### src/rtl/elevator_dispatch_scheduler.sv
// LOOK-policy request scheduler and door sequencer for a 4-floor car.
// Issues one move command at a time over valid/ready and times the door on arrival.
module elevator_dispatch_scheduler #(
  parameter int DOOR_CYCLES = 8,
  parameter int NUM_FLOORS  = 4
) (
  input  logic       clk,
  input  logic       reset,
  input  logic [3:0] req,
  input  logic [1:0] car_floor,
  input  logic       cmd_ready,
  input  logic       arrive,
  output logic       cmd_valid,
  output logic [1:0] cmd_floor,
  output logic [3:0] pending,
  output logic       dir_up,
  output logic       door_open,
  output logic       busy
);

  // state | meaning
  // IDLE  | no command out, door closed; picks next stop from pending
  // ISSUE | cmd_valid held with a stable cmd_floor until cmd_ready
  // MOVE  | command accepted, waiting for the arrive strobe
  // DOOR  | door open, counting down; re-press at this floor reloads
  typedef enum logic [1:0] {IDLE, ISSUE, MOVE, DOOR} state_t;

  localparam int CW = (DOOR_CYCLES > 1) ? $clog2(DOOR_CYCLES) : 1;
  localparam logic [CW-1:0] CNT_LOAD = CW'(DOOR_CYCLES - 1);

  state_t                state, state_n;
  logic [CW-1:0]         cnt, cnt_n;
  logic                  cmd_valid_n, dir_up_n, door_open_n;
  logic [1:0]            cmd_floor_n;
  logic [NUM_FLOORS-1:0] here, clr, ahead_up, ahead_dn, pending_n;

  function automatic logic [1:0] lowest(input logic [3:0] v);
    lowest = 2'd0;
    for (int i = 3; i >= 0; i--) if (v[i]) lowest = 2'(i);
  endfunction

  function automatic logic [1:0] highest(input logic [3:0] v);
    highest = 2'd0;
    for (int i = 0; i < 4; i++) if (v[i]) highest = 2'(i);
  endfunction

  assign here     = 4'b0001 << car_floor;
  assign ahead_up = pending & (4'b1110 << car_floor);
  assign ahead_dn = pending & (here - 4'b0001);
  assign busy     = (state != IDLE);

  always_comb begin
    state_n     = state;
    cnt_n       = cnt;
    cmd_valid_n = cmd_valid;
    cmd_floor_n = cmd_floor;
    dir_up_n    = dir_up;
    door_open_n = door_open;
    clr         = '0;
    case (state)
      IDLE: begin
        if (|(pending & here)) begin
          clr         = here;
          door_open_n = 1'b1;
          cnt_n       = CNT_LOAD;
          state_n     = DOOR;
        end else if (|pending) begin
          cmd_valid_n = 1'b1;
          state_n     = ISSUE;
          // Keep sweeping while something lies ahead, otherwise reverse
          if (dir_up) begin
            if (|ahead_up) cmd_floor_n = lowest(ahead_up);
            else begin
              dir_up_n    = 1'b0;
              cmd_floor_n = highest(ahead_dn);
            end
          end else begin
            if (|ahead_dn) cmd_floor_n = highest(ahead_dn);
            else begin
              dir_up_n    = 1'b1;
              cmd_floor_n = lowest(ahead_up);
            end
          end
        end
      end
      ISSUE: begin
        if (cmd_ready) begin
          cmd_valid_n = 1'b0;
          state_n     = MOVE;
        end
      end
      MOVE: begin
        if (arrive) begin
          clr         = here;
          door_open_n = 1'b1;
          cnt_n       = CNT_LOAD;
          state_n     = DOOR;
        end
      end
      DOOR: begin
        if (|(req & here)) begin
          clr   = here;
          cnt_n = CNT_LOAD;
        end else if (cnt == '0) begin
          door_open_n = 1'b0;
          state_n     = IDLE;
        end else begin
          cnt_n = cnt - CW'(1);
        end
      end
      default: state_n = IDLE;
    endcase
    // Servicing a floor beats a same-cycle press of that floor
    pending_n = (pending | req) & ~clr;
  end

  always_ff @(posedge clk or negedge reset) begin
    if (!reset) begin
      state     <= IDLE;
      cnt       <= '0;
      pending   <= '0;
      cmd_valid <= 1'b0;
      cmd_floor <= 2'd0;
      dir_up    <= 1'b1;
      door_open <= 1'b0;
    end else begin
      state     <= state_n;
      cnt       <= cnt_n;
      pending   <= pending_n;
      cmd_valid <= cmd_valid_n;
      cmd_floor <= cmd_floor_n;
      dir_up    <= dir_up_n;
      door_open <= door_open_n;
    end
  end

endmodule
### config.mk
export PLATFORM = ihp-sg13g2
export DESIGN_NAME = elevator_dispatch_scheduler
export DESIGN_NICKNAME = d
export VERILOG_FILES = /design/src/rtl/elevator_dispatch_scheduler.sv
export SDC_FILE = /design/constraint.sdc
export NUM_CORES = 1
export LEC_CHECK = 0
export BUFFER_PORTS_ARGS = -buffer_cell sg13g2_buf_4
export CAP_MARGIN = 20
export CORE_AREA = 20 20 83 86
export CTS_BUF_LIST = sg13g2_buf_16
export CTS_CLUSTER_DIAMETER = 60
export DETAILED_ROUTE_END_ITERATION = 16
export DIE_AREA = 0 0 103 106
export GPL_ROUTABILITY_DRIVEN = 0
export GPL_TIMING_DRIVEN = 0
export PLACE_DENSITY = 0.69
export SYNTH_ARGS = -nofsm -noshare
export SYNTH_HDL_FRONTEND = slang
export SYNTH_SLANG_ARGS = --single-unit
### constraint.sdc
create_clock -name clk -period 2.2 [get_ports clk]
set_clock_uncertainty 0.15 [all_clocks]
set_input_delay 0.11 -clock clk [delete_from_list [all_inputs] [get_ports clk]]
set_output_delay 0.11 -clock clk [all_outputs]
set_load 0.02 [all_outputs]
### ihp-sg13g2_excerpts/config.mk
# Some lines of ihp-sg13g2/config.mk
# The design's config.mk overrides what is set with ?=.
export DONT_USE_CELLS += \
sg13g2_lgcp_1 \
sg13g2_sighold \
sg13g2_slgcp_1 \
sg13g2_dfrbp_2
export CORE_MARGIN ?= 17.5
export PLACE_DENSITY ?= 0.65
export MIN_ROUTING_LAYER    ?= Metal2
export MAX_ROUTING_LAYER    ?= Metal5
### ihp-sg13g2_excerpts/tech.lef
# Some lines of ihp-sg13g2/lef/sg13g2_tech.lef
LAYER Metal1
  TYPE ROUTING ;
  DIRECTION HORIZONTAL ;
  PITCH 0.42 ;
  WIDTH 0.16 ;
END Metal1
LAYER Metal2
  TYPE ROUTING ;
  DIRECTION VERTICAL ;
  PITCH 0.48 ;
  WIDTH 0.20 ;
END Metal2
LAYER Metal3
  TYPE ROUTING ;
  DIRECTION HORIZONTAL ;
  PITCH 0.42 ;
  WIDTH 0.20 ;
END Metal3
LAYER Metal4
  TYPE ROUTING ;
  DIRECTION VERTICAL ;
  PITCH 0.48 ;
  WIDTH 0.20 ;
END Metal4
LAYER Metal5
  TYPE ROUTING ;
  DIRECTION HORIZONTAL ;
  PITCH 0.42 ;
  WIDTH 0.20 ;
END Metal5
# Some lines of ihp-sg13g2/lef/sg13g2_stdcell.lef
SITE CoreSite
  CLASS CORE ;
  SIZE 0.48 BY 3.78 ;
END CoreSite
### ihp-sg13g2_excerpts/setRC.tcl
# Some lines of ihp-sg13g2/setRC.tcl
# Resistance in kohm and capacitance in pF, per um of wire. Final timing uses extracted values instead.
set_layer_rc -layer Metal2 -resistance 2.53519E-03 -capacitance 1.69121E-04
set_layer_rc -layer Metal3 -resistance 1.54329E-03 -capacitance 1.82832E-04
set_layer_rc -layer Metal4 -resistance 6.31424E-04 -capacitance 1.66454E-04
set_layer_rc -layer Metal5 -resistance 6.84051E-04 -capacitance 8.57431E-05
set_wire_rc -signal -resistance 2.07259E-03 -capacitance 1.73072E-04
set_wire_rc -clock -resistance 2.48603E-03 -capacitance 1.44812E-04
### ihp-sg13g2_excerpts/cells.lib
/* Parts of the Liberty data used for synthesis and timing (excerpt, values as in the source). It
   holds, for a selection of cell families, the type with the most instances after synthesis of run
   1. It also covers part of the worst setup path after layout of run 1. Delay tables are given for
   some arcs of that path. Where several tables fit an arc's edges, the slowest sets its delay;
   tables that set no delay on this path are left out. Further tables are examples, with their first
   few index points only. Everything else is left out. */
/* ihp-sg13g2/lib/sg13g2_stdcell_typ_1p20V_25C.lib */
library (sg13g2_stdcell_typ_1p20V_25C) {
  delay_model : table_lookup;
  capacitive_load_unit (1,pf);
  leakage_power_unit : "1pW";
  time_unit : "1ns";
  voltage_unit : "1V";
  nom_temperature : 25;
  nom_voltage : 1.2;
  operating_conditions (sg13g2_stdcell_typ_1p20V_25C) {
    process : 1;
    temperature : 25;
    voltage : 1.2;
  }
  lu_table_template (TIMING_DELAY_7x7ds1) {
    variable_1 : input_net_transition;
    variable_2 : total_output_net_capacitance;
  }
  power_lut_template (passive_POWER_7x1ds1) {
    variable_1 : input_transition_time;
  }
  cell (sg13g2_a21oi_1) {
    area : 9.072;
    cell_leakage_power : 114.477;
    pin (Y) {
      direction : "output";
      function : "!((A1*A2)+B1)";
    }
    pin (A1) {
      direction : "input";
      capacitance : 0.00301392;
    }
    pin (A2) {
      direction : "input";
      capacitance : 0.00304949;
    }
    pin (B1) {
      direction : "input";
      capacitance : 0.00287829;
    }
  }
  cell (sg13g2_a22oi_1) {
    area : 10.8486;
    pin (Y) {
      direction : "output";
      function : "!((A1*A2)+(B1*B2))";
      timing () {
        related_pin : "B2";
        timing_sense : negative_unate;
        timing_type : combinational;
        when : "(A1 * !A2)";
        cell_fall (TIMING_DELAY_7x7ds1) {
          index_1 ("0.0186, 0.0966, 0.174, 0.3294, 0.6408, 1.263, 2.5074");
          index_2 ("0.001, 0.0234, 0.039, 0.0648, 0.108, 0.18, 0.3");
          values ( \
            "0.0346027, 0.128508, 0.192537, 0.297978, 0.474808, 0.768829, 1.25867", \
            "0.0598503, 0.170419, 0.23514, 0.340913, 0.517417, 0.811947, 1.30177", \
            "0.0741788, 0.206527, 0.275347, 0.382694, 0.559502, 0.853616, 1.34394", \
            "0.0935818, 0.263053, 0.343488, 0.461037, 0.642365, 0.936887, 1.42612", \
            "0.1207, 0.346919, 0.449692, 0.590871, 0.795374, 1.10384, 1.59528", \
            "0.156251, 0.466003, 0.601299, 0.786018, 1.0386, 1.39681, 1.92503", \
            "0.202641, 0.623543, 0.812434, 1.06019, 1.39482, 1.84742, 2.47895" \
          );
        }
      }
    }
    pin (A1) {
      direction : "input";
      capacitance : 0.00310361;
    }
    pin (A2) {
      direction : "input";
      capacitance : 0.00309569;
    }
    pin (B1) {
      direction : "input";
      capacitance : 0.00303787;
    }
    pin (B2) {
      direction : "input";
      capacitance : 0.00301539;
    }
  }
  cell (sg13g2_buf_1) {
    area : 7.2576;
    pin (X) {
      direction : "output";
      function : "A";
      timing () {
        related_pin : "A";
        timing_sense : positive_unate;
        timing_type : combinational;
        cell_fall (TIMING_DELAY_7x7ds1) {
          index_1 ("0.0186, 0.0966, 0.174, 0.3294, 0.6408, 1.263, 2.5074");
          index_2 ("0.001, 0.0234, 0.039, 0.0648, 0.108, 0.18, 0.3");
          values ( \
            "0.0526983, 0.107891, 0.142774, 0.200168, 0.296146, 0.455843, 0.722237", \
            "0.0854813, 0.142136, 0.177085, 0.234525, 0.330515, 0.491617, 0.756459", \
            "0.105421, 0.163464, 0.198522, 0.256115, 0.352066, 0.511884, 0.778005", \
            "0.132725, 0.194589, 0.229552, 0.287209, 0.383192, 0.54323, 0.809102", \
            "0.16867, 0.237272, 0.27227, 0.32979, 0.425438, 0.585066, 0.851331", \
            "0.212305, 0.292907, 0.329177, 0.387075, 0.482603, 0.641712, 0.908017", \
            "0.262584, 0.362418, 0.402889, 0.463657, 0.559591, 0.719389, 0.985341" \
          );
        }
      }
    }
    pin (A) {
      direction : "input";
      capacitance : 0.00226339;
    }
  }
  cell (sg13g2_dfrbpq_1) {
    area : 48.9888;
    cell_leakage_power : 510.516;
    pin (Q) {
      direction : "output";
      function : "IQ";
      timing () {
        related_pin : "CLK";
        timing_sense : non_unate;
        timing_type : rising_edge;
        cell_fall (TIMING_DELAY_7x7ds1) {
          index_1 ("0.0186, 0.0966, 0.174, 0.3294, 0.6408, 1.263, 2.5074");
          index_2 ("0.001, 0.0234, 0.039, 0.0648, 0.108, 0.18, 0.3");
          values ( \
            "0.154285, 0.209118, 0.243731, 0.300859, 0.396453, 0.555453, 0.820278", \
            "0.191894, 0.246853, 0.281603, 0.338701, 0.434144, 0.593605, 0.857955", \
            "0.217177, 0.272107, 0.306819, 0.363899, 0.459339, 0.618299, 0.883161", \
            "0.253708, 0.308658, 0.343414, 0.400468, 0.495945, 0.654813, 0.919667", \
            "0.304544, 0.359502, 0.394272, 0.451322, 0.546755, 0.705678, 0.97054", \
            "0.373717, 0.428682, 0.463415, 0.520528, 0.615938, 0.774976, 1.03977", \
            "0.460282, 0.51517, 0.549932, 0.607023, 0.702482, 0.861511, 1.12629" \
          );
        }
      }
    }
    pin (CLK) {
      direction : "input";
      capacitance : 0.00276968;
      internal_power () {
        rise_power (passive_POWER_7x1ds1) {
          index_1 ("0.0186, 0.0966");
          values ( \
            "0.0110468, 0.0106605" \
          );
        }
      }
    }
    pin (D) {
      direction : "input";
      capacitance : 0.00141962;
    }
    pin (RESET_B) {
      direction : "input";
      capacitance : 0.00508666;
    }
    ff (IQ,IQN) {
      clear : "RESET_B'";
      clocked_on : "CLK";
      next_state : "D";
    }
  }
  cell (sg13g2_nor2_1) {
    area : 7.2576;
    cell_leakage_power : 82.9235;
    pin (Y) {
      direction : "output";
      function : "!(A+B)";
    }
    pin (A) {
      direction : "input";
      capacitance : 0.00304068;
    }
    pin (B) {
      direction : "input";
      capacitance : 0.00291906;
    }
  }
}
# --- After elaboration in Yosys (flattened, before gate mapping) ---
# Cells that the tools add are included.
word_totals:
  register_bits: 14
  latchBits: 0
  ram_bits: 0
  mem_bits_ro: 0
  inputBits: 10
  output_inout_bits: 10
  elab_cells: 84
  mem_count: 0
op_classes:
  addsub: 2
  n_mul: 0
  div_mod_pow: 0
  order_cmp: 0
  eq_ne: 12
  shift: 2
  muxes: 38
  n_bitwise: 8
  n_reduce_logical: 15
ops:
  columns: ["op", "count"]
  rows:
  - ["$mux 2", 15]
  - ["$and 4x4->4", 5]
  - ["$reduce_or 4->1", 5]
  - ["$ne 2x2->1 const B", 7]
  - ["$mux 3", 4]
  - ["$mux 4", 3]
  - ["$pmux 4 s3", 1]
  - ["$mux 1", 11]
  - ["$reduce_and 5->1", 2]
  - ["$pmux 3 s3", 1]
  - ["$pmux 2 s4", 1]
  - ["$reduce_and 4->1", 2]
  - ["$ne 3x3->1 const B", 2]
  - ["$eq 2x2->1 const B", 2]
  - ["$not 4->4", 1]
  - ["$or 4x4->4", 1]
  - ["$reduce_bool 2->1", 2]
  - ["$shl 1x2->4 const A", 1]
  - ["$shl 4x2->4 const A", 1]
  - ["$sub 4x1->4 const B", 1]
  - ["$logic_not 3->1", 1]
  - ["$pmux 1 s3", 1]
  - ["$reduce_and 3->1", 1]
  - ["$reduce_bool 3->1", 1]
  - ["5 further kinds", 5]

# --- Longest topological paths before layout ---
# Gate-level depths: netlist of run 1.
logic_depth:
  depth_word: 8
  ltp_mapped: 7
  depth_no_buf: 6

# --- Worst setup path after synthesis of run 1 ---
# OpenSTA, ideal clock, no wires.
synth_path:
  kind: "register to register"
  from: "register pending[2]"
  to: "register cmd_floor[1]"
  setup_time_ns: 0.122
  arrival_time_ns: 0.878
  required_ns: 1.928
  slack_ns: 1.050
  stages_incl_launch_ff: 7
  path_buffers: 1
  period_less_slack_ns: 1.150
  path_cell_list: "dfrbpq_1 -> buf_2 -> nor2b_1 -> nor2b_1 -> o21ai_1 -> o21ai_1 -> mux2_1"
synth_between:
  elab_chain_cells: 6
  elab_cells_between_ends: 17
  classes_between: "mux: 8; bitwise: 4; reduce/logical: 5"
synth_rtl:
  columns: ["item", "line", "source"]
  rows:
  - ["from (decl)", "15", "output logic [3:0] pending,"]
  - ["from (signal assigned)", "129", "pending <= pending_n;"]
  - ["$and 4x4->4", "48", "assign ahead_up = pending & (4'b1110 << car_floor);"]
  - ["$mux 2 (3 in a row)", "39", "for (int i = 3; i >= 0; i--) if (v[i]) lowest = 2'(i);"]
  - ["$mux 2, on equally long branches", "78, 72", null]
  - ["$mux 2", "71", "if (dir_up) begin"]
  - ["to (signal assigned)", "131", "cmd_floor <= cmd_floor_n;"]
  - ["to (decl)", "14", "output logic [1:0] cmd_floor,"]
# Parallel ways exist; a longest one is shown, timed or not.
# A chain may end at the register's enable or synchronous reset.

# --- Worst setup path in the final report of run 1 ---
layout_path:
  from: "register pending[1]"
  to: "register cmd_floor[0]"
layout_between:
  elab_chain_cells: 6
  elab_cells_between_ends: 17
  classes_between: "mux: 8; bitwise: 4; reduce/logical: 5"
layout_rtl:
  columns: ["item", "line", "source"]
  rows:
  - ["$and 4x4->4", "49", "assign ahead_dn = pending & (here - 4'b0001);"]
  - ["$mux 1", "44", "for (int i = 0; i < 4; i++) if (v[i]) highest = 2'(i);"]
  - ["$mux 2 (2 in a row)", "44", null]
  - ["$mux 2, on equally long branches", "78, 72", null]
  - ["$mux 2", "71", null]
# Parallel ways exist; a longest one is shown, timed or not.

# --- The excerpt's cells in the synthesized netlist of run 1 ---
synth_cells_by_type:
  columns: ["cell", "count", "area_um2"]
  rows:
  - ["nor2_1", 15, 108.9]
  - ["dfrbpq_1", 14, 685.8]
  - ["a21oi_1", 13, 117.9]
  - ["a22oi_1", 7, 75.9]
  - ["buf_1", 3, 21.8]
  - ["types not in the excerpt (18)", 77, 827.4]
  - ["all cells", 129, 1837.7]

# --- Worst setup path after layout of run 1, arc by arc ---
# Extracted parasitics: loads include the wires, and delays are computed at the effective capacitance, not at the whole load.
layout_path_start:
  kind: "register to register"
  launch_clk_at_ns: 0.1211
layout_arcs:
  columns: ["cell", "arc", "edge_in_out", "input_wire_delay_ns", "input_transition_ns", "fanout", "output_load_pF", "arc_delay_ns", "t_out_ns"]
  rows:
  - ["dfrbpq_1", "CLK to Q", "rise to fall", 0.0000, 0.0228, 6, 0.0310, 0.2278, 0.3488]
  - ["buf_2", "A to X", "fall to fall", 0.0006, 0.1006, 3, 0.0172, 0.1208, 0.4703]
  - ["buf_1", "A to X", "fall to fall", 0.0001, 0.0402, 8, 0.0390, 0.1520, 0.6224]
  - ["nor2_1", "B to Y", "fall to rise", 0.0006, 0.1257, 1, 0.0039, 0.0830, 0.7060]
  - ["a22oi_1", "B2 to Y", "rise to fall", 0.0000, 0.0687, 2, 0.0092, 0.0892, 0.7952]
  - ["o21ai_1", "A1 to Y", "fall to rise", 0.0001, 0.0814, 4, 0.0244, 0.2563, 1.0517]
  - ["mux2_1", "S to X", "rise to fall", 0.0003, 0.2651, 1, 0.0036, 0.2188, 1.2707]
layout_capture:
  arrival_time_ns: 1.2707
  required_ns: 2.0519
  slack_ns: 0.7812

==> metrics.log, run 1 <==
INFO  metric layout_setup_ws = 0.781 ns
INFO  metric timing.reg2reg.worst_path_depth = 6
INFO  metric synthesis.nets = 139
INFO  metric synth.cell_area = 1840 µm²
INFO  metric antenna_found_initial = 0
INFO  metric ant_nets = 0
INFO  metric final_min_period_over_clock_period = 0.645
INFO  metric wl_metal3 = 1500 µm
INFO  metric cts.root.buffer_cell = sg13g2_buf_16
INFO  metric post-route-min-period = 1.42 ns
INFO  metric dpl_cell_area = 2180 µm²
INFO  metric grt_first_pass_wirelength = 6470 µm
INFO  metric clkPwrFrac = 0.226
INFO  metric route.final.wire_length = 3940 µm
INFO  metric ctsResizeCount = 0
INFO  metric fp.dieH = 106 µm
INFO  metric mostFrequentLayoutCell = sg13g2_buf_4
INFO  metric layout.core_utilization = 0.613
INFO  metric drive_above_1_share = 0.168
INFO  metric whs_endpoint = pending[3]$_DFF_PN0_
INFO  metric status = finished, final reports clean
INFO  metric grt_util_all_layers = 0.0532
INFO  metric holdCritStartpoint = req[3]
INFO  metric timing_worst_slew_pin_value = 0.265 ns
INFO  metric io_buffers = 18
INFO  metric syn_area_per_cell = 14.2 µm²
INFO  metric worst_hold_path.num_cells = 3
INFO  metric ff2ff_setup_slack = 0.78 ns
INFO  metric count_of_unique_library_cells_instantiated_by_yosys = 23
INFO  metric layout.cells.most_common_list = sg13g2_buf_4, sg13g2_nor2_1, sg13g2_buf_1, sg13g2_dfrbpq_1, sg13g2_a21oi_1
INFO  metric cellInternalPower = 842 µW
INFO  metric drv_slew = 0
INFO  metric hpwlAfterDp = 3190 µm
INFO  metric part_of_the_yosys_area_used_for_sequential_elements = 0.373
INFO  metric initial_utilization = 0.487
INFO  metric num_io_pins = 20
INFO  metric core_area = 3770 µm²
INFO  metric number_of_global_route_vias_before_repair = 1041
INFO  metric timing.slew.headroom = 0.894
INFO  metric metal4WireLength = 173 µm
INFO  metric overflow = 0
INFO  metric routed-via-count = 1029
INFO  metric cts_hold_buf = 0
INFO  metric power.ir.vdd_worst = 3010 µV
INFO  metric cts.sinks = 14
INFO  metric hold_viol_final = 0
INFO  metric drt-initial-drc-count = 67
INFO  metric clock.fmax = 705 MHz
INFO  metric row_count = 16
INFO  metric areaGrowthSynthToFinish = 26.0%
INFO  metric timing.critical_path.fanout_max = 8
INFO  metric maxUsedRoutingLayer = Metal5
INFO  metric drv_fanout = 0
INFO  metric tritoncts = done
INFO  metric avgRoutedWirePerCell = 24.4 µm
INFO  metric fin_worst_hold_slack = 0.0221 ns
INFO  metric sequentialPowerShare = 0.411
INFO  metric vias_per_cell = 6.39
INFO  metric drt_drc_violations_left = 0
INFO  metric holdCritPathClass = input pin to flop
INFO  metric die-area = 10900 µm²
INFO  metric firstDrtPassIters = 4
INFO  metric critical_path.startpoint_type = flop
INFO  metric finish.net_count = 173
INFO  metric routedLengthmetal2 = 2250 µm
INFO  metric crit_required = 2.05 ns
INFO  metric power_switching = 348 µW
INFO  metric timing.rr.start = pending[1]$_DFF_PN0_
INFO  metric cts_max_level = 1
INFO  metric power-per-cell-area = 514 nW/µm²
INFO  metric critPathKind = flop to flop
INFO  metric cts.repair_timing.setup_buffer_count = 0
INFO  metric unrepaired_setup_endpoints_after_global_routing = no
INFO  metric clk_pin_slew_worst_paths = 0.02 ns
INFO  metric drv.max_cap_violation_count = 0
INFO  metric cts_made_buffers = 3
INFO  metric nWellTaps = 0
INFO  metric rr_endpoint = cmd_floor[0]$_DFFE_PN0P_
INFO  metric syn_inst = 129
INFO  metric post-place-ws = 0.798 ns
INFO  metric ctsLongestPathBuffers = 2
INFO  metric tns = 0 ns
INFO  metric antennaDiodeCount = 0
INFO  metric p_leak = 0.109 µW
INFO  metric setup_viol = 0
INFO  metric layout_cell_area_excl_fill = 2320 µm²
INFO  metric ys.flop_type = sg13g2_dfrbpq_1
INFO  metric ys_ff_latch = 14
INFO  metric worst_skew_pair.late_latency = 0.12 ns
INFO  metric combPwrFrac = 0.363
INFO  metric yosysWarningCount = 1
INFO  metric netSwitchingFraction = 0.292
INFO  metric critPathCaptureType = flop
INFO  metric die_w = 103 µm
INFO  metric signal_arrival_time_at_the_worst_endpoint = 1.27 ns
INFO  metric grt_max_degree = 9
==> cell families after synthesis <==
kind of cell	Yosys count	share of synthesized area
and+or+nand+nor	56	0.263
AOI/OAI and AO/OA	38	0.208
muxes	5	0.0711
DFF	14	0.373
buffers and inverters	16	0.0849
==> worst max path at each step <==
stage	startpoint	endpoint	slack [ns]	cells past startpoint
after floorplan	pending[2]$_DFF_PN0_	cmd_floor[1]$_DFFE_PN0P_	1.05	6
after global placement	pending[1]$_DFF_PN0_	cmd_floor[0]$_DFFE_PN0P_	0.94	5
after detailed placement	pending[1]$_DFF_PN0_	cmd_floor[0]$_DFFE_PN0P_	0.80	6
after CTS	pending[1]$_DFF_PN0_	cmd_floor[0]$_DFFE_PN0P_	0.79	6
after global routing	pending[2]$_DFF_PN0_	cmd_floor[0]$_DFFE_PN0P_	0.70	7
final	pending[1]$_DFF_PN0_	cmd_floor[0]$_DFFE_PN0P_	0.78	6
==> layer usage <==
metal / vias to the layer above / GRT usage
Metal1: 525 / -
Metal2: 463 / 0.157
Metal3: 39 / 0.0695
Metal4: 2 / 0
Metal5: - / 0
==> stage by stage <==
step,cells,power [µW]
2_1_floorplan,129,756
3_3_place_gp,147,894
3_5_place_dp,158,923
4_1_cts,161,1200
5_1_grt,161,1250
6_report,161,1190
==> worst max-delay path, cell delays in order, from the launching register on <==
cell and delay (ns):
sg13g2_dfrbpq_1 0.23, sg13g2_buf_2 0.12, sg13g2_buf_1 0.15, sg13g2_nor2_1 0.08, sg13g2_a22oi_1 0.09, sg13g2_o21ai_1 0.26, sg13g2_mux2_1 0.22
==> flip-flops by register name (all words and copies together), names as in the netlist <==
register   count
cmd_floor      2
cmd_valid      1
cnt            3
dir_up         1
door_open      1
pending        4
state          2
==> cell type report <==
type	count	area (µm²)
fill	196	1460
multi-input combinational	99	996
sequential	14	686
timing repair buffer	29	341
clock buffer	3	136
buffer	9	118
inverter	7	38.1
==> power by group through the flow <==
stage	combinational (µW)	clock [µW]	sequential [µW]
2_1_floorplan	249	0	507
3_3_place_gp	398	0	496
3_5_place_dp	431	0	492
4_1_cts	434	272	490
5_1_grt	477	279	496
6_report	432	269	490
==> Yosys cell counts (2+ instances only) <==
cell type        instances  area (µm²)
sg13g2_a221oi_1          2        29.0
sg13g2_or3_1             2        25.4
sg13g2_inv_1             7        38.1
sg13g2_nand2b_1         12         109
sg13g2_buf_1             3        21.8
sg13g2_nand2_1           6        43.5
sg13g2_and2_1            3        27.2
sg13g2_a22oi_1           7        75.9
sg13g2_buf_2             4        36.3
sg13g2_mux2_1            3        54.4
sg13g2_mux4_1            2        76.2
sg13g2_o21ai_1          12         109
sg13g2_a21o_1            4        50.8
sg13g2_dfrbpq_1         14         686
sg13g2_nor2_1           15         109
sg13g2_or2_1             3        27.2
sg13g2_nor2b_1           6        54.4
sg13g2_a21oi_1          13         118
sg13g2_nor3_1            7        63.5
Power figures use the tool's default switching activity.
==> inputs of run 2 (changes only) <==
--- a/config.mk
+++ b/config.mk
@@ -5,6 +5,7 @@
 export SDC_FILE = /design/constraint.sdc
 export NUM_CORES = 1
 export LEC_CHECK = 0
+export ABC_AREA = 1
 export BUFFER_PORTS_ARGS = -buffer_cell sg13g2_buf_4
 export CAP_MARGIN = 20
 export CORE_AREA = 20 20 83 86
@@ -14,7 +15,7 @@
 export DIE_AREA = 0 0 103 106
 export GPL_ROUTABILITY_DRIVEN = 0
 export GPL_TIMING_DRIVEN = 0
-export PLACE_DENSITY = 0.69
+export PLACE_DENSITY = 0.67
 export SYNTH_ARGS = -nofsm -noshare
 export SYNTH_HDL_FRONTEND = slang
 export SYNTH_SLANG_ARGS = --single-unit
==> constraint.sdc (replaced) <==
create_clock -name clk -period 1.4 [get_ports clk]
set_clock_uncertainty 0.15 [all_clocks]
set_input_delay 0.07 -clock clk [delete_from_list [all_inputs] [get_ports clk]]
set_output_delay 0.07 -clock clk [all_outputs]
set_load 0.02 [all_outputs]
==> metrics.log, run 2 <==
INFO  metric grt_first_pass_wirelength = 5990 µm
INFO  metric ys.flop_type = sg13g2_dfrbpq_1
INFO  metric unrepaired_setup_endpoints_after_global_routing = no
INFO  metric ctsLongestPathBuffers = 2
INFO  metric number_of_global_route_vias_before_repair = 985
INFO  metric areaGrowthSynthToFinish = 26.8%
INFO  metric crit_required = 1.25 ns
INFO  metric crit_end = cnt[0]$_DFFE_PN0P_
INFO  metric syn_area_per_cell = 12.7 µm²
INFO  metric metal4WireLength = 73 µm
INFO  metric timing.slew.headroom = 0.907
INFO  metric clkPwrFrac = 0.214
INFO  metric critPathCaptureType = flop
INFO  metric ys_ff_latch = 14
INFO  metric status = finished, final reports clean
INFO  metric critical_path.startpoint_type = input pin
INFO  metric ff2ff_setup_slack = 0.21 ns
INFO  metric setup_viol = 0
INFO  metric netlist_top_cells_count = sg13g2_nand2_1, sg13g2_nand3_1, sg13g2_nor2_1
INFO  metric ant_nets = 0
INFO  metric timing.critical_path.fanout_max = 5
INFO  metric worst_skew_pair.late_latency = 0.12 ns
INFO  metric hpwlAfterDp = 2690 µm
INFO  metric drive_above_1_share = 0.228
INFO  metric sequentialPowerShare = 0.427
INFO  metric signal_arrival_time_at_the_worst_endpoint = 1.12 ns
INFO  metric route.final.wire_length = 3390 µm
INFO  metric tns = 0 ns
INFO  metric grt_max_degree = 9
INFO  metric grt_util_all_layers = 0.0479
INFO  metric finish.net_count = 179
INFO  metric synthesis.nets = 149
INFO  metric io_buffers = 18
INFO  metric nWellTaps = 0
INFO  metric clock.fmax = 791 MHz
INFO  metric wl_metal3 = 1490 µm
INFO  metric syn_inst = 139
INFO  metric post-synth-top-count-cell = sg13g2_nand2_1
INFO  metric largest_reg_flops = 4
INFO  metric cts.sinks = 14
INFO  metric holdCritStartpoint = req[2]
INFO  metric cts.repair_timing.setup_buffer_count = 0
INFO  metric antenna_found_initial = 0
INFO  metric overflow = 0
INFO  metric p_leak = 0.110 µW
INFO  metric die-area = 10900 µm²
INFO  metric routedLengthmetal2 = 1820 µm
INFO  metric register_containing_the_most_flip_flops_in_the_final_layout = pending
INFO  metric gr-usage-metal2 = 0.130
INFO  metric layout.cells.most_common_list = sg13g2_nand2_1, sg13g2_buf_4, sg13g2_nor2_1, sg13g2_nand3_1, sg13g2_dfrbpq_1
INFO  metric fp.dieH = 106 µm
INFO  metric avgRoutedWirePerCell = 20.3 µm
INFO  metric count_of_unique_library_cells_instantiated_by_yosys = 19
INFO  metric yosysWarningCount = 1
INFO  metric drt_drc_violations_left = 0
INFO  metric final_min_period_over_clock_period = 0.903
INFO  metric row_count = 16
INFO  metric cts_max_level = 1
INFO  metric multi_input_logic_area = 931 µm²
INFO  metric holdCritPathClass = input pin to flop
INFO  metric power.ir.vdd_worst = 6780 µV
INFO  metric power-per-cell-area = 892 nW/µm²
INFO  metric synth_top_area_cells = sg13g2_dfrbpq_1, sg13g2_nand2_1, sg13g2_nand3_1, sg13g2_nor2_1, sg13g2_nand2_2
INFO  metric post-route-min-period = 1.26 ns
INFO  metric routed-via-count = 960
INFO  metric fin_total_pwr = 2000 µW
INFO  metric power_switching = 630 µW
INFO  metric rr_endpoint = cnt[0]$_DFFE_PN0P_
INFO  metric cellInternalPower = 1370 µW
INFO  metric drv.max_cap_violation_count = 0
INFO  metric timing.rr.start = state[1]$_DFFE_PN0P_
INFO  metric reg.largest.list = pending (4), cnt (3)
INFO  metric timing.reg2reg.worst_path_depth = 6
INFO  metric setup_crit_start = req[3]
INFO  metric vias_per_cell = 5.75
INFO  metric grt.busiest_layer = Metal2
INFO  metric timing_worst_slew_pin_value = 0.234 ns
INFO  metric cts_made_buffers = 3
INFO  metric initial_utilization = 0.469
INFO  metric drv_fanout = 0
INFO  metric grt_util_metal4 = 0
INFO  metric clk_pin_slew_worst_paths = 0.02 ns
INFO  metric num_io_pins = 20
INFO  metric tritoncts = done
INFO  metric num-fill-cells = 216
INFO  metric antennaDiodeCount = 0
INFO  metric die_w = 103 µm
INFO  metric drt-initial-drc-count = 44
INFO  metric combPwrFrac = 0.358
INFO  metric post-synth-top-area-fraction = 0.387
INFO  metric use_metal3 = 0.0708
INFO  metric critPathKind = input pin to flop
INFO  metric drv_slew = 0
INFO  metric part_of_the_yosys_area_used_for_sequential_elements = 0.387
INFO  metric cts.root.buffer_cell = sg13g2_buf_16
INFO  metric firstDrtPassIters = 4
INFO  metric timing.critical_path.slowest_stage_cell = sg13g2_dlygate4sd3_1
INFO  metric fin_worst_hold_slack = 0.0344 ns
INFO  metric synth.cell_area = 1770 µm²
INFO  metric yosysTopAreaCell = sg13g2_dfrbpq_1
INFO  metric netSwitchingFraction = 0.314
INFO  metric register_area = 686 µm²
INFO  metric crit_chain = dlygate4sd3_1 > buf_4 > nand3_1 > nand2_2 > nor2_2 > nand3_1 > nand2_2 > nand2_1 > nand2_1
INFO  metric core_area = 3770 µm²
INFO  metric hold_viol_final = 0
INFO  metric max_stage_delay = 0.37 ns
INFO  metric mostFrequentLayoutCell = sg13g2_nand2_1
==> run 2: cell types whose count changed in the layout (fill, tap and decap cells not counted), moves of 4 or more <==
cell / change
sg13g2_nand2_1: +29
sg13g2_o21ai_1: -4
sg13g2_a21oi_1: -5
sg13g2_nand2_2: +7
sg13g2_a21o_1: -4
sg13g2_a22oi_1: -7
sg13g2_buf_2: -4
sg13g2_inv_1: +4
sg13g2_buf_1: -10
sg13g2_nand3_1: +17
sg13g2_nand2b_1: -10
sg13g2_nor2b_1: -5
==> run 2: cell families (layout without fill, tap and decap cells) <==
group / after synthesis / after routing / synth area share
buf+inv: 16 / 44 / 0.0871
simple gates: 91 / 91 / 0.427
compound gates: 17 / 17 / 0.0902
flops: 14 / 14 / 0.387
xor+xnor: 1 / 1 / 0.00820
==> run 2: metal layers <==
metal / vias up / part of all wire
Metal1: 519 / -
Metal4: 0 / 0.022
Metal3: 11 / 0.44
Metal5: - / 0
Metal2: 430 / 0.54
==> run 2: critical path: cells and delay by family <==
kind | cells | cell delay [ns]
and+or+nand+nor | 7 | 0.59
buffers and inverters | 2 | 0.46
==> run 2: layout make-up <==
cell class	count	area share
plain buffers	2	0.0307
clock buffers	3	0.0606
inverters	14	0.0380
multi-input cells	109	0.414
flip-flops and latches	14	0.305
repair buffers	25	0.151
==> run 2: metrics by stage <==
step                worst slack (ns)  std cells   util  cell area [µm²]
floorplan                      0.382        139      -             1770
global placement               0.275        157  0.538             2030
detailed placement             0.120        161  0.546             2060
CTS                            0.137        167  0.595             2250
global route                  0.0472        167  0.595             2250
finish                         0.136        167  0.595             2250
==> run 2: how the worst min path moves through the flow <==
stage	slack, ns	cells past startpoint	endpoint
floorplan	0.02	0	cmd_floor[0]$_DFFE_PN0P_
global placement	0.11	3	pending[0]$_DFF_PN0_
detailed placement	0.11	3	pending[3]$_DFF_PN0_
CTS	0.03	4	pending[2]$_DFF_PN0_
global route	0.05	4	pending[2]$_DFF_PN0_
finish	0.03	4	pending[2]$_DFF_PN0_
==> run 2: power by group through the flow <==
stage	clock network [µW]	logic [µW]	registers (µW)
2_1_floorplan	0	431	878
3_3_place_gp	0	702	857
3_5_place_dp	0	712	861
4_1_cts	435	722	858
5_1_grt	446	817	875
6_report	429	718	856
==> run 2: what timing repair did <==
action	in CTS	in global routing
hold buffers	3	0
endpoints found under the setup margin	0	0
endpoints found under the hold margin	3	0
resized for setup	0	0
==> inputs of run 3 (changes only) <==
--- a/config.mk
+++ b/config.mk
@@ -8,14 +8,16 @@
 export ABC_AREA = 1
 export BUFFER_PORTS_ARGS = -buffer_cell sg13g2_buf_4
 export CAP_MARGIN = 20
-export CORE_AREA = 20 20 83 86
+export CELL_PAD_IN_SITES_DETAIL_PLACEMENT = 1
+export CELL_PAD_IN_SITES_GLOBAL_PLACEMENT = 2
+export CORE_MARGIN = 20
+export CORE_UTILIZATION = 34
 export CTS_BUF_LIST = sg13g2_buf_16
 export CTS_CLUSTER_DIAMETER = 60
 export DETAILED_ROUTE_END_ITERATION = 16
-export DIE_AREA = 0 0 103 106
 export GPL_ROUTABILITY_DRIVEN = 0
 export GPL_TIMING_DRIVEN = 0
-export PLACE_DENSITY = 0.67
+export PLACE_DENSITY = 0.81
 export SYNTH_ARGS = -nofsm -noshare
 export SYNTH_HDL_FRONTEND = slang
 export SYNTH_SLANG_ARGS = --single-unit
==> metrics.log, run 3 (synthesis gave the netlist of run 2 again) <==
INFO  metric die_w = 112 µm
INFO  metric setup_viol = 0
INFO  metric grt_first_pass_wirelength = 6390 µm
INFO  metric critPathCaptureType = flop
INFO  metric post-route-min-period = 1.21 ns
INFO  metric ff2ff_setup_slack = 0.23 ns
INFO  metric drv_slew = 0
INFO  metric antenna_found_initial = 0
INFO  metric drt-initial-drc-count = 44
INFO  metric multi_input_logic_area = 931 µm²
INFO  metric signal_arrival_time_at_the_worst_endpoint = 1.07 ns
INFO  metric clk_pin_slew_worst_paths = 0.02 ns
INFO  metric hpwlAfterDp = 3220 µm
INFO  metric layout.cells.most_common_list = sg13g2_nand2_1, sg13g2_buf_4, sg13g2_nor2_1, sg13g2_nand3_1, sg13g2_dfrbpq_1
INFO  metric layout_cell_area_excl_fill = 2230 µm²
INFO  metric drt_drc_violations_left = 0
INFO  metric power-per-cell-area = 903 nW/µm²
INFO  metric grt_max_degree = 9
INFO  metric register_containing_the_most_flip_flops_in_the_final_layout = pending
INFO  metric status = finished, final reports clean
INFO  metric firstDrtPassIters = 4
INFO  metric rr_endpoint = cnt[1]$_DFFE_PN0P_
INFO  metric timing.slew.headroom = 0.906
INFO  metric tritoncts = done
INFO  metric unrepaired_setup_endpoints_after_global_routing = no
INFO  metric register_area = 686 µm²
INFO  metric drv_fanout = 0
INFO  metric cts_max_level = 1
INFO  metric overflow = 0
INFO  metric largest_reg_flops = 4
INFO  metric crit_chain = dlygate4sd3_1 > buf_4 > nand3_1 > nand2_2 > nor2_2 > nand3_1 > nand2_2 > nand2_1 > nand2_1
INFO  metric ant_nets = 0
INFO  metric avgRoutedWirePerCell = 23.0 µm
INFO  metric grt_util_all_layers = 0.0454
INFO  metric clock.fmax = 823 MHz
INFO  metric mostFrequentLayoutCell = sg13g2_nand2_1
INFO  metric core_area = 4900 µm²
INFO  metric ctsLongestPathBuffers = 2
INFO  metric timing.reg2reg.worst_path_depth = 6
INFO  metric drive_above_1_share = 0.229
INFO  metric initial_utilization = 0.361
INFO  metric dpl_cell_area = 2060 µm²
INFO  metric worst_skew_pair.late_latency = 0.12 ns
INFO  metric power.ir.vdd_worst = 12100 µV
INFO  metric nWellTaps = 0
INFO  metric antennaDiodeCount = 0
INFO  metric critical_path.startpoint_type = input pin
INFO  metric io_buffers = 18
INFO  metric timing.rr.start = state[1]$_DFFE_PN0P_
INFO  metric holdCritPathClass = input pin to flop
INFO  metric num-fill-cells = 368
INFO  metric max_stage_delay = 0.36 ns
INFO  metric route.final.wire_length = 3810 µm
INFO  metric timing.critical_path.fanout_max = 5
INFO  metric tns = 0 ns
INFO  metric num_io_pins = 20
INFO  metric cts_made_buffers = 3
INFO  metric crit_required = 1.25 ns
INFO  metric drv.max_cap_violation_count = 0
INFO  metric timing.critical_path.slowest_stage_cell = sg13g2_dlygate4sd3_1
INFO  metric hold_viol_final = 0
INFO  metric critPathKind = input pin to flop
INFO  metric cts.sinks = 14
INFO  metric reg.largest.list = pending (4), cnt (3)
INFO  metric p_leak = 0.165 µW
INFO  metric vias_per_cell = 5.89
INFO  metric areaGrowthSynthToFinish = 25.9%
INFO  metric timing_worst_slew_pin_value = 0.236 ns
INFO  metric finish.net_count = 178
INFO  metric ctsResizeCount = 0
INFO  metric setup_crit_start = req[3]
INFO  metric cts.root.buffer_cell = sg13g2_buf_16
INFO  metric fp.dieH = 112 µm
INFO  metric final_min_period_over_clock_period = 0.868
INFO  metric die-area = 12600 µm²
INFO  metric number_of_global_route_vias_before_repair = 1032
INFO  metric routed-via-count = 977
INFO  metric row_count = 18
INFO  metric crit_end = cnt[1]$_DFFE_PN0P_
-- run 3: cell count changes in the layout (fill, tap and decap cells not counted), sizes merged --
cell,before,now
dlygate4sd3,3,2
-- run 3: worst min-delay path by stage --
stage                     slack [ns]  depth (start not counted)   start                        to
after global placement          0.11                          3  req[0]      pending[0]$_DFF_PN0_
after global routing            0.05                          3  req[1]      pending[1]$_DFF_PN0_
final                           0.02                          3  req[1]      pending[1]$_DFF_PN0_
after floorplan                 0.02                          0   reset  cmd_floor[0]$_DFFE_PN0P_
after CTS                       0.03                          3  req[1]      pending[1]$_DFF_PN0_
after detailed placement        0.11                          3  req[0]      pending[0]$_DFF_PN0_
-- run 3: power breakdown --
| group | internal (µW) | total (µW) | switching (µW) |
|---|---|---|---|
| Combinational | 307 | 723 | 416 |
| Clock | 312 | 427 | 114 |
| Sequential | 753 | 863 | 111 |
| Total | 1370 | 2010 | 641 |
-- run 3: layout make-up --
type	instances	share of cell area
multi-input combinational	109	0.417
sequential	14	0.308
timing repair buffer	24	0.145
clock buffer	3	0.0610
inverter	14	0.0382
buffer	2	0.0309
-- run 3: worst max-delay path, delay by kind of cell --
kind / cells / cell delay (ns)
and+or+nand+nor: 7 / 0.55
buffers and inverters: 2 / 0.44
-- run 3: metrics by stage --
step | power [µW] | utilization | cells | setup WS [ns] | hold WS, ns
after global placement | 1570 | 0.415 | 157 | 0.248 | 0.115
after global routing | 2150 | 0.455 | 166 | 0.0753 | 0.0452
after detailed placement | 1600 | 0.421 | 161 | 0.152 | 0.113
final | 2010 | 0.455 | 166 | 0.185 | 0.0248
after CTS | 2040 | 0.455 | 166 | 0.182 | 0.0283
after floorplan | 1310 | - | 139 | 0.382 | 0.0170
-- run 3: per-layer routing --
| layer | GRT usage | share of wire | wire (µm) |
|---|---|---|---|
| Metal2 | 0.125 | 0.59 | 2240 |
| Metal3 | 0.0646 | 0.41 | 1550 |
| Metal4 | 0 | 0.0042 | 16 |
| Metal5 | 0 | 0 | 0 |
-- run 3: repair_timing --
item,CTS,global route
setup buffers,0,0
endpoints found under the hold margin,2,0
hold buffers,2,0
